$ cat config.mk
export PLATFORM = ihp-sg13g2
export DESIGN_NAME = ps2_symbol_transmitter
export DESIGN_NICKNAME = d
export VERILOG_FILES = /design/src/rtl/ps2_symbol_transmitter.sv
export SDC_FILE = /design/constraint.sdc
export NUM_CORES = 1
export LEC_CHECK = 0
export BUFFER_PORTS_ARGS = -buffer_cell sg13g2_buf_2
export CORE_MARGIN = 30
export CORE_UTILIZATION = 30
export CTS_CLUSTER_SIZE = 4
export DETAILED_ROUTE_END_ITERATION = 8
export SLEW_MARGIN = 20
export SYNTH_ARGS = -nofsm -noshare
export SYNTH_HDL_FRONTEND = slang
export SYNTH_SLANG_ARGS = --single-unit
export TNS_END_PERCENT = 1
$ cat constraint.sdc
create_clock -name clk -period 2.3 [get_ports clk]
set_clock_uncertainty 0.15 [all_clocks]
set_input_delay 0.46 -clock clk [delete_from_list [all_inputs] [get_ports clk]]
set_output_delay 0.46 -clock clk [all_outputs]
set_load 0.01 [all_outputs]
$ cat src/rtl/ps2_symbol_transmitter.sv
// Device-side PS/2 keyboard emulator: encodes a symbol index (0-9, A-Z) to its Set-2 make code
// and sends make [+ F0 + make] as device-clocked PS/2 frames on open-collector lines.
module ps2_symbol_transmitter #(
    parameter int CLK_FREQ_HZ = 50_000_000,
    parameter int PS2_CLK_HZ  = 12_500,
    parameter int GAP_CYCLES  = 50_000,
    parameter int SEND_BREAK  = 1
) (
    input  logic       clk,
    input  logic       resetn,
    input  logic [5:0] symbol,
    input  logic       send,
    output logic       ready,
    output logic       done,
    output logic       err,
    input  logic       ps2_clk_in,
    output logic       ps2_clk_oe,
    output logic       ps2_dat_oe
);

    localparam int HALF = CLK_FREQ_HZ / (2 * PS2_CLK_HZ);
    localparam int MAXC = (HALF > GAP_CYCLES) ? HALF : GAP_CYCLES;
    localparam int CW   = $clog2(MAXC + 1);
    localparam logic [1:0] LAST_BYTE = (SEND_BREAK != 0) ? 2'd2 : 2'd0;

    typedef enum logic [2:0] {
        S_IDLE,
        S_ERR,
        S_BIT_HI,
        S_BIT_LO,
        S_GAP,
        S_INHIBIT
    } state_t;

    state_t        state_q, state_d;
    logic [CW-1:0] cnt_q, cnt_d;
    logic [3:0]    bit_idx_q, bit_idx_d;
    logic [1:0]    byte_idx_q, byte_idx_d;
    logic [7:0]    make_q, make_d;
    logic          done_q, done_d;

    logic [8:0]    sym_enc;
    logic [7:0]    cur_byte;
    logic [15:0]   frame;
    logic          cur_bit;
    logic          half_end;
    logic          gap_end;

    // Returns {valid, make_code}; indices 36..63 have no key.
    function automatic logic [8:0] encode(input logic [5:0] s);
        case (s)
            6'd0:  encode = {1'b1, 8'h45};
            6'd1:  encode = {1'b1, 8'h16};
            6'd2:  encode = {1'b1, 8'h1E};
            6'd3:  encode = {1'b1, 8'h26};
            6'd4:  encode = {1'b1, 8'h25};
            6'd5:  encode = {1'b1, 8'h2E};
            6'd6:  encode = {1'b1, 8'h36};
            6'd7:  encode = {1'b1, 8'h3D};
            6'd8:  encode = {1'b1, 8'h3E};
            6'd9:  encode = {1'b1, 8'h46};
            6'd10: encode = {1'b1, 8'h1C};
            6'd11: encode = {1'b1, 8'h32};
            6'd12: encode = {1'b1, 8'h21};
            6'd13: encode = {1'b1, 8'h23};
            6'd14: encode = {1'b1, 8'h24};
            6'd15: encode = {1'b1, 8'h2B};
            6'd16: encode = {1'b1, 8'h34};
            6'd17: encode = {1'b1, 8'h33};
            6'd18: encode = {1'b1, 8'h43};
            6'd19: encode = {1'b1, 8'h3B};
            6'd20: encode = {1'b1, 8'h42};
            6'd21: encode = {1'b1, 8'h4B};
            6'd22: encode = {1'b1, 8'h3A};
            6'd23: encode = {1'b1, 8'h31};
            6'd24: encode = {1'b1, 8'h44};
            6'd25: encode = {1'b1, 8'h4D};
            6'd26: encode = {1'b1, 8'h15};
            6'd27: encode = {1'b1, 8'h2D};
            6'd28: encode = {1'b1, 8'h1B};
            6'd29: encode = {1'b1, 8'h2C};
            6'd30: encode = {1'b1, 8'h3C};
            6'd31: encode = {1'b1, 8'h2A};
            6'd32: encode = {1'b1, 8'h1D};
            6'd33: encode = {1'b1, 8'h22};
            6'd34: encode = {1'b1, 8'h35};
            6'd35: encode = {1'b1, 8'h1A};
            default: encode = 9'h000;
        endcase
    endfunction

    assign sym_enc  = encode(symbol);
    assign cur_byte = (byte_idx_q == 2'd1) ? 8'hF0 : make_q;
    assign frame    = {5'b00000, 1'b1, ~^cur_byte, cur_byte, 1'b0};
    assign cur_bit  = frame[bit_idx_q];
    assign half_end = (cnt_q == CW'(HALF - 1));
    assign gap_end  = (cnt_q == CW'(GAP_CYCLES - 1));

    always_ff @(posedge clk) begin
        if (!resetn) begin
            state_q    <= S_IDLE;
            cnt_q      <= '0;
            bit_idx_q  <= 4'd0;
            byte_idx_q <= 2'd0;
            make_q     <= 8'h00;
            done_q     <= 1'b0;
        end else begin
            state_q    <= state_d;
            cnt_q      <= cnt_d;
            bit_idx_q  <= bit_idx_d;
            byte_idx_q <= byte_idx_d;
            make_q     <= make_d;
            done_q     <= done_d;
        end
    end

    // After a normal stop bit bit_idx stays at 10; an inhibit clears it to 0,
    // which is how GAP tells "advance to next byte" from "resend this byte".
    always_comb begin
        state_d    = state_q;
        cnt_d      = cnt_q + CW'(1);
        bit_idx_d  = bit_idx_q;
        byte_idx_d = byte_idx_q;
        make_d     = make_q;
        done_d     = 1'b0;
        case (state_q)
            S_IDLE: begin
                cnt_d = '0;
                if (send) begin
                    make_d     = sym_enc[7:0];
                    bit_idx_d  = 4'd0;
                    byte_idx_d = 2'd0;
                    state_d    = sym_enc[8] ? S_BIT_HI : S_ERR;
                end
            end
            S_ERR: begin
                cnt_d   = '0;
                state_d = S_IDLE;
            end
            S_BIT_HI: begin
                if (half_end) begin
                    cnt_d = '0;
                    if (!ps2_clk_in) begin
                        bit_idx_d = 4'd0;
                        state_d   = S_INHIBIT;
                    end else begin
                        state_d = S_BIT_LO;
                    end
                end
            end
            S_BIT_LO: begin
                if (half_end) begin
                    cnt_d = '0;
                    if (bit_idx_q == 4'd10) begin
                        state_d = S_GAP;
                    end else begin
                        bit_idx_d = bit_idx_q + 4'd1;
                        state_d   = S_BIT_HI;
                    end
                end
            end
            S_GAP: begin
                if (gap_end) begin
                    cnt_d = '0;
                    if (bit_idx_q != 4'd10) begin
                        state_d = S_BIT_HI;
                    end else if (byte_idx_q == LAST_BYTE) begin
                        done_d  = 1'b1;
                        state_d = S_IDLE;
                    end else begin
                        byte_idx_d = byte_idx_q + 2'd1;
                        bit_idx_d  = 4'd0;
                        state_d    = S_BIT_HI;
                    end
                end
            end
            S_INHIBIT: begin
                cnt_d = '0;
                if (ps2_clk_in) begin
                    state_d = S_GAP;
                end
            end
            default: begin
                cnt_d   = '0;
                state_d = S_IDLE;
            end
        endcase
    end

    always_comb begin
        ready      = (state_q == S_IDLE);
        err        = (state_q == S_ERR);
        done       = done_q;
        ps2_clk_oe = (state_q == S_BIT_LO);
        ps2_dat_oe = ((state_q == S_BIT_HI) || (state_q == S_BIT_LO)) && !cur_bit;
    end

endmodule

==> flow_summary.json, run 1 <==
{
  "status": "finished, final reports clean",
  "rr_startpoint": "cnt_q[0]",
  "crit_family": "simple AND/OR/NAND/NOR gates",
  "fin_setup_tns_ps": 0,
  "placed_cell_area_um2": 4660,
  "gp_congestion": 0.472,
  "postSynthRegisterBits": 33,
  "grtUsageTotal_pct": 3.39,
  "fin_area_um2": 4830,
  "rsz0062_at_grt": "false",
  "wl_metal2_um": 4000,
  "die_h_um": 180,
  "route.metal3.wl_um": 3640,
  "diodes": 0,
  "worstRegToRegCells": 6,
  "hp-start": "cnt_q[0]",
  "overflow": 0,
  "yosysSeqAreaShare_pct": 37.4,
  "critPathMaxStageDelay_ps": 270,
  "hpwl_um": 6180,
  "wl_metal4_um": 207,
  "synth.top_cells.by_count": "42 x nor2_1, 35 x o21ai_1, 33 x dfrbpq_1",
  "antenna_found_initial": 0,
  "viasPerCell": 6.00,
  "portBuffers": 14,
  "ant_nets": 0,
  "yosysMostFrequentCell": "nor2_1",
  "p_leak_nw": 583,
  "maxCapViolCount": 0,
  "cts_hold_buffers": 0,
  "ir_drop_mv": 2.63,
  "worst_slew_pin_slew_ps": 370,
  "cp_data_required_time_ps": 1690,
  "vias": 2280,
  "cts.path.max_buffers": 2,
  "cp_cell_sequence": "nor2b_1, a22oi_1, nor3_1, nor2_1, a22oi_1, nor3_1, buf_2",
  "dieArea_um2": 32400,
  "yosysTopAreaCell": "dfrbpq_1",
  "synth_area_um2": 4320,
  "yosys_most_used_dff": "dfrbpq_1",
  "synth.avg_cell_area_um2": 13.7,
  "critical_path.startpoint": "bit_idx_q[1]",
  "period_share_pct": 81.0,
  "clk_pin_slew_worst_paths_ps": 40,
  "synth_cell_types": 34,
  "fmax_ghz": 0.537,
  "ctsResizeCount": 0,
  "path_max_fanout": 8,
  "hold_viol": 0,
  "crit_slowest_cell": "dfrbpq_1",
  "finalSetupViolations": 0,
  "relSlewSlack_pct": 85.2,
  "drv_slew": 0,
  "clk_latency_ps": 230,
  "drv_fanout": 0,
  "r2r_setup_slack_ps": 560,
  "cts_buffers": 9,
  "hold_path_class": "reg2reg",
  "power_density_nw_per_um2": 347,
  "crit_end": "ps2_dat_oe",
  "grt_max_degree": 9,
  "drtPass1Iterations": 4,
  "tritoncts": "built",
  "drtIter0Drc": 158,
  "core-area_um2": 14000,
  "clock_sinks": 33,
  "reg2reg_to": "bit_idx_q[2]",
  "timing.hold.ws_ps": 174,
  "fin_nets": 385,
  "drc": 0,
  "fin_crit_ps": 1860,
  "yosysTopAreaCellShare_pct": 37.4,
  "critical_path_depth": 7,
  "start_kind": "register",
  "grt_pass1_vias": 2301,
  "cp-end-kind": "primary output",
  "syn_inst": 316,
  "chipWidth_um": 180,
  "critPathArrivalTime_ps": 1250,
  "nWellTaps": 0,
  "num_rows": 31,
  "h-tree-depth": 3,
  "root_buffer": "buf_4",
  "grt_pass1_wl_um": 13200,
  "synthToLayoutAreaGrowth_pct": 11.7,
  "routed_wl_um": 7850,
  "crit_buf_inv": 1,
  "synth_area_leaders": "dfrbpq_1 37%, o21ai_1 7.3%, nor2_1 7.1%, a21oi_1 5.7%, xnor2_1 5.0%",
  "wl_per_cell_um": 20.7,
  "start_util_pct": 30.9,
  "drive_gt1_share_pct": 7.89,
  "yosys_warnings": 1,
  "cts_setup_buffers": 0,
  "ios": 15,
  "crit_type": "reg2out"
}
metrics by stage:
stage | utilization [%] | worst slack, ps | power [mW] | std cells
floorplan | - | 805 | 1.26 | 348
global placement | 33.3 | 660 | 1.37 | 364
detailed placement | 33.3 | 594 | 1.38 | 364
CTS | 34.5 | 425 | 1.69 | 380
global route | 34.5 | 330 | 1.78 | 380
finish | 34.5 | 437 | 1.67 | 380
final cells by class:
type                    instances  area [µm²]
clock buffers                   9         131
flip-flops and latches         33        1620
inverters                      12        67.1
fillers                       929        9180
clock inverters                 7        38.1
repair buffers                 32         259
tie cells                      33         240
multi-input cells             254        2470
layout by cell type, fill, tap and decap left out, types with 7 or more instances in the layout:
cell type	Yosys	layout
buf_2	0	15
and2_1	8	8
nand3_1	10	10
nand4_1	12	12
nor2_1	42	42
nand2_1	24	24
dfrbpq_1	33	33
xor2_1	8	8
inv_1	11	18
a21oi_1	27	27
buf_1	13	17
nor3_1	15	15
nand2b_1	7	7
o21ai_1	35	35
tiehi	1	33
xnor2_1	15	15
nor2b_1	15	15
buf_4	1	9
registers in the layout (all words and copies together), names as in the netlist:
name / count
byte_idx_q: 2
done: 1
bit_idx_q: 4
make_q: 7
cnt_q: 16
state_q: 3
where the power goes:
| group | internal, mW | switching [mW] | total, mW |
|---|---|---|---|
| combinational | 0.180 | 0.284 | 0.464 |
| clock | 0.152 | 0.151 | 0.304 |
| sequential | 0.865 | 0.0391 | 0.904 |
worst min-delay path by stage:
stage               endpoint  cells after the start
floorplan           cnt_q[0]                      1
global placement    cnt_q[0]                      1
detailed placement  cnt_q[0]                      1
CTS                 cnt_q[0]                      1
global route        cnt_q[0]                      1
finish              cnt_q[0]                      1
layer usage:
| layer | GRT usage [%] | vias to the layer above | share of wire [%] |
|---|---|---|---|
| Metal2 | 8.20 | 1036 | 51 |
| Metal5 | 0 | - | 0 |
| Metal1 | - | 1208 | - |
| Metal3 | 5.63 | 36 | 46 |
| Metal4 | 0.0134 | 0 | 2.6 |
kinds of logic after synthesis:
group	synth area share, %
simple gates	31.8
compound gates	16.5
flops	37.4
buf+inv	5.16
xor+xnor	7.73
mux	1.26
other cells	0.168
No activity file was read; power rests on OpenSTA's default activity.
==> run 2: changes to the inputs <==
ABC_AREA = 1   (was unset)
clock period = 1.6 ns   (was 2.3 ns; I/O delays follow)
==> flow_summary.json, run 2 <==
{
  "nWellTaps": 0,
  "drv_fanout": 0,
  "setup_ws_ps": -49.8,
  "power.internal_mw": 1.69,
  "final_common_cell": "nor2_1",
  "num_rows": 30,
  "postSynthRegisterBits": 33,
  "viasPerCell": 5.54,
  "pwr-share-seq_pct": 54.2,
  "cts_buffers": 9,
  "grtUsageTotal_pct": 3.40,
  "synthToLayoutAreaGrowth_pct": 20.3,
  "hpwl_um": 5820,
  "combPwrFrac_pct": 27.6,
  "p_switching_mw": 0.677,
  "hold_viol": 0,
  "crit_type": "reg2out",
  "wl_per_cell_um": 18.9,
  "clock_sinks": 33,
  "root_buffer": "buf_4",
  "synth_cell_types": 22,
  "ir_drop_mv": 5.34,
  "dieArea_um2": 30300,
  "grt_max_degree": 9,
  "fin_nets": 399,
  "maxCapViolCount": 0,
  "hold_path_depth": 1,
  "yosys_most_used_dff": "dfrbpq_1",
  "worst_slew_pin_slew_ps": 208,
  "status": "complete, but fails checks",
  "synth.top_cells.by_count": "52 x nor2_1, 45 x inv_1, 44 x nand2_1",
  "largest_register_ffs": 16,
  "critPathArrivalTime_ps": 1180,
  "yosysTopAreaCell": "dfrbpq_1",
  "fin_util_pct": 36.5,
  "hp-start": "cnt_q[0]",
  "hold_path_class": "reg2reg",
  "n_fill_cell": 858,
  "portBuffers": 14,
  "routed_wl_um": 7450,
  "multi_input_area_um2": 2070,
  "synth_area_leaders": "dfrbpq_1 42%, nor2_1 9.7%, nand2_1 8.2%, a21oi_1 8.2%, inv_1 6.3%",
  "yosysSeqAreaShare_pct": 41.5,
  "syn_inst": 310,
  "overflow": 0,
  "core-area_um2": 12800,
  "most-common-layout-cells": "52 x nor2_1, 48 x inv_1, 39 x nand2_1, 33 x a21oi_1, 33 x tiehi",
  "p_leak_nw": 520,
  "min_to": "cnt_q[0]",
  "finalSetupViolations": 1,
  "cts_hold_buffers": 0,
  "drtPass1Iterations": 4,
  "chipWidth_um": 174,
  "cp-end-kind": "primary output",
  "clk_pin_slew_worst_paths_ps": 40,
  "ant_nets": 0,
  "yosys_warnings": 1,
  "drv_slew": 0,
  "cp_data_required_time_ps": 1130,
  "diodes": 0,
  "violations": "negative setup slack",
  "rr_startpoint": "bit_idx_q[2]",
  "fin_crit_ps": 1650,
  "largest-register": "cnt_q",
  "drc": 0,
  "fmax_ghz": 0.606,
  "rsz0062_at_grt": "true",
  "drive_gt1_share_pct": 12.2,
  "gp_congestion": 0.478,
  "place_inst": 372,
  "synth_area_um2": 3900,
  "start_kind": "register",
  "yosysTopAreaCellShare_pct": 41.5,
  "p_clk_share_pct": 18.2,
  "timing.hold.ws_ps": 133,
  "grt_pass1_vias": 2222,
  "cts.path.max_buffers": 2,
  "power_density_nw_per_um2": 506,
  "r2r_setup_slack_ps": 120,
  "swShare_pct": 28.6,
  "clk_latency_ps": 220,
  "vias": 2182,
  "reg_top3": "cnt_q: 16 flops, make_q: 7 flops, bit_idx_q: 4 flops",
  "start_util_pct": 30.3,
  "antenna_found_initial": 0,
  "detailedPlace.worstSlack_ps": 44.9,
  "relSlewSlack_pct": 91.7,
  "path_max_fanout": 5,
  "ff_latch_area_um2": 1620,
  "worstRegToRegCells": 9,
  "h-tree-depth": 3,
  "tritoncts": "built",
  "drtIter0Drc": 107,
  "period_share_pct": 103,
  "ios": 15,
  "yosysMostFrequentCell": "nor2_1",
  "fin_cells": 394,
  "die_h_um": 174,
  "synth.avg_cell_area_um2": 12.6,
  "grt_pass1_wl_um": 12300,
  "reg2reg_to": "bit_idx_q[1]"
}
run 2: cell types whose count changed in the layout (fill, tap and decap cells not counted), sizes merged, moves of 6 or more:
cell	before	now
o21ai	35	25
nand4	12	6
nor2	43	52
nand3	10	17
inv	19	52
a21oi	28	35
nor2b	15	0
buf	41	47
xnor2	15	4
or3	6	0
nor3	16	24
nand2	24	45
run 2: area by class of cell:
class | instances | area share, %
Clock inverter | 7 | 0.813
Timing Repair Buffer | 38 | 7.16
Inverter | 45 | 5.38
Multi-Input combinational cell | 229 | 44.1
Tie cell | 33 | 5.11
Sequential cell | 33 | 34.6
Clock buffer | 9 | 2.79
run 2: per-stage QoR:
| step | setup TNS, ps | instance area (µm²) | total power [mW] |
|---|---|---|---|
| finish | -49.8 | 4690 | 2.37 |
| detailed placement | 0 | 4370 | 1.90 |
| CTS | -82.7 | 4600 | 2.34 |
| global route | -247 | 4690 | 2.52 |
| global placement | 0 | 4370 | 1.90 |
| floorplan | 0 | 4130 | 1.71 |
run 2: kinds of logic (layout without fill, tap and decap cells):
family / after synthesis / in the layout / share of synthesized area, %
AND/OR/NAND/NOR: 153 / 153 / 32.2
AO/OA/AOI/OAI: 69 / 69 / 16.9
buffers and inverters: 47 / 99 / 6.66
flip-flops: 33 / 33 / 41.5
XOR/XNOR: 7 / 7 / 2.61
other: 1 / 33 / 0.186
run 2: worst max path at each step:
stage | end | cells past startpoint | start | slack (ps)
after CTS | ps2_dat_oe | 10 | byte_idx_q[1] | -80
after global routing | ps2_dat_oe | 10 | byte_idx_q[1] | -130
final | ps2_dat_oe | 10 | byte_idx_q[1] | -50
after global placement | ps2_dat_oe | 10 | byte_idx_q[1] | 60
after detailed placement | ps2_dat_oe | 9 | byte_idx_q[0] | 40
after floorplan | cnt_q[15] | 8 | cnt_q[0] | 180
run 2: worst max-delay path: stages (launching register included):
cell      delay, ps
dfrbpq_1        190
inv_2            40
nand2_2          70
buf_1            80
inv_1            50
nor4_2          110
nor3_2           60
nand2b_1         90
o21ai_1         130
a21oi_2          50
buf_2            90
run 2: power groups by stage:
stage,registers [mW],logic (mW),clock network [mW]
after global placement,1.29,0.610,0
after detailed placement,1.29,0.612,0
final,1.28,0.655,0.431
after floorplan,1.28,0.428,0
after global routing,1.29,0.740,0.490
after CTS,1.28,0.620,0.442
run 2: metal layers:
| metal | routed length [µm] | vias up | track usage, % | part of all wire, % |
|---|---|---|---|---|
| Metal5 | 19 | - | 0 | 0.26 |
| Metal4 | 192 | 2 | 0 | 2.6 |
| Metal3 | 3350 | 40 | 5.70 | 45 |
| Metal2 | 3890 | 949 | 8.14 | 52 |
| Metal1 | - | 1191 | - | - |
run 2: repair_timing:
| action | in CTS | in global routing |
|---|---|---|
| setup buffers | 4 | 2 |
| endpoints found under the setup margin | 1 | 8 |
| pin swaps | 4 | 3 |
| cloned | 0 | 0 |
| resized for setup | 10 | 13 |
==> run 3: changes to the inputs <==
CORE_UTILIZATION = 35   (was 30)
==> flow_summary.json, run 3 (synthesized netlist as in run 2, its figures left out) <==
{
  "combPwrFrac_pct": 27.5,
  "diodes": 0,
  "wl_metal2_um": 3970,
  "swShare_pct": 28.3,
  "fmax_ghz": 0.590,
  "drc": 0,
  "drtIter0Drc": 123,
  "pwr-share-seq_pct": 54.6,
  "drtPass1Iterations": 4,
  "drive_gt1_share_pct": 11.3,
  "h-tree-depth": 3,
  "wl_metal4_um": 160,
  "status": "complete, but fails checks",
  "tritoncts": "built",
  "placed_cell_area_um2": 4360,
  "grt_max_degree": 9,
  "path_max_fanout": 6,
  "critPathArrivalTime_ps": 1220,
  "n_fill_cell": 688,
  "grt_pass1_wl_um": 11900,
  "nWellTaps": 0,
  "place_inst": 369,
  "ir_drop_mv": 3.36,
  "clock_sinks": 33,
  "chipWidth_um": 166,
  "p_leak_nw": 393,
  "largest_register_ffs": 16,
  "rsz0062_at_grt": "true",
  "period_share_pct": 106,
  "portBuffers": 14,
  "num_rows": 27,
  "root_buffer": "buf_4",
  "fin_nets": 393,
  "grt_pass1_vias": 2122,
  "hpwl_um": 5740,
  "crit_type": "reg2out",
  "ant_nets": 0,
  "routed_wl_um": 7220,
  "fin_crit_ps": 1690,
  "gp_congestion": 0.469,
  "cts.path.max_buffers": 2,
  "crit_buf_inv": 3,
  "p_switching_mw": 0.665,
  "total_power_mw": 2.35,
  "wl_per_cell_um": 18.6,
  "cts_buffers": 9,
  "hold_viol": 0,
  "timing.hold.ws_ps": 137,
  "setup_ws_ps": -94.6,
  "crit_family": "simple AND/OR/NAND/NOR gates",
  "clk_latency_ps": 220,
  "cp_data_required_time_ps": 1130,
  "overflow": 0,
  "cp_cell_sequence": "inv_2, nand2_2, buf_8, nand3_1, nand2_1, nor3_2, nand2b_1, o21ai_1, a21oi_2, buf_2",
  "power.internal_mw": 1.68,
  "final_common_cell": "nor2_1",
  "start_kind": "register",
  "dieArea_um2": 27400,
  "violations": "negative setup slack",
  "maxCapViolCount": 0,
  "route.metal3.wl_um": 3090,
  "relSlewSlack_pct": 92.2,
  "hold_path_class": "reg2reg",
  "most-common-layout-cells": "50 x nor2_1, 48 x inv_1, 41 x nand2_1, 34 x a21oi_1, 33 x tiehi",
  "clk_pin_slew_worst_paths_ps": 40,
  "critPathMaxStageDelay_ps": 180,
  "finalSetupViolations": 1,
  "drv_fanout": 0,
  "largest-register": "cnt_q",
  "reg_top3": "cnt_q: 16 flops, make_q: 7 flops, bit_idx_q: 4 flops",
  "synthToLayoutAreaGrowth_pct": 18.7,
  "fin_area_um2": 4620,
  "power_density_nw_per_um2": 508,
  "crit_slowest_cell": "dfrbpq_1",
  "fin_cells": 388,
  "core-area_um2": 10700,
  "drv_slew": 0,
  "viasPerCell": 5.48,
  "die_h_um": 166,
  "vias": 2128,
  "fin_util_pct": 43.1,
  "worst_slew_pin_slew_ps": 195,
  "multi_input_area_um2": 2060,
  "antenna_found_initial": 0,
  "p_clk_share_pct": 17.9,
  "start_util_pct": 36.3,
  "ff_latch_area_um2": 1620,
  "ios": 15,
  "grtUsageTotal_pct": 3.79,
  "cp-end-kind": "primary output"
}
-- run 3: stage by stage --
stage,worst slack [ps],TNS [ps]
global placement,105,0
CTS,-71.0,-71.0
detailed placement,55.1,0
finish,-94.6,-94.6
global route,-193,-257
floorplan,184,0
-- run 3: path summary, 6_finish.rpt --
check	startpoint	cells after the start	to	slack [ps]
setup / recovery	byte_idx_q[1]	10	ps2_dat_oe	-90
hold / removal	cnt_q[0]	1	cnt_q[0]	140
setup reg to reg	cnt_q[0]	8	cnt_q[15]	120
hold reg to reg	cnt_q[0]	1	cnt_q[0]	140
-- run 3: layer usage --
metal   vias up  global-route usage [%]  share of wire [%]
Metal1     1174                       -                  -
Metal2      919                    9.56                 55
Metal3       35                    5.96                 43
Metal4        0                  0.0337                2.2
Metal5        -                       0                  0
-- run 3: power by group through the flow --
stage,Clock (mW),Combinational (mW),Sequential [mW]
floorplan,0,0.428,1.28
global placement,0,0.607,1.29
detailed placement,0,0.611,1.29
CTS,0.437,0.624,1.28
global route,0.470,0.728,1.29
finish,0.421,0.645,1.28
-- run 3: layout make-up --
class	count	share of cell area (%)
clock buffer	9	2.83
clock inverter	7	0.824
inverter	45	5.46
multi-input combinational	229	44.6
sequential	33	35.0
tie	33	5.18
timing repair buffer	32	6.12
-- run 3: worst register-to-register path: cells and delay by family (launching register included) --
kind               cells  stage delay [ps]
AOI/OAI and AO/OA      1               80
and+or+nand+nor        7              910
DFF                    1              210
-- run 3: timing repair --
action / 4_1_cts / 5_1_grt
gates resized for setup: 8 / 9
cloned: 0 / 0
setup buffers: 2 / 1
setup endpoints to repair: 1 / 9
pin swaps: 2 / 1
hold buffers: 0 / 0
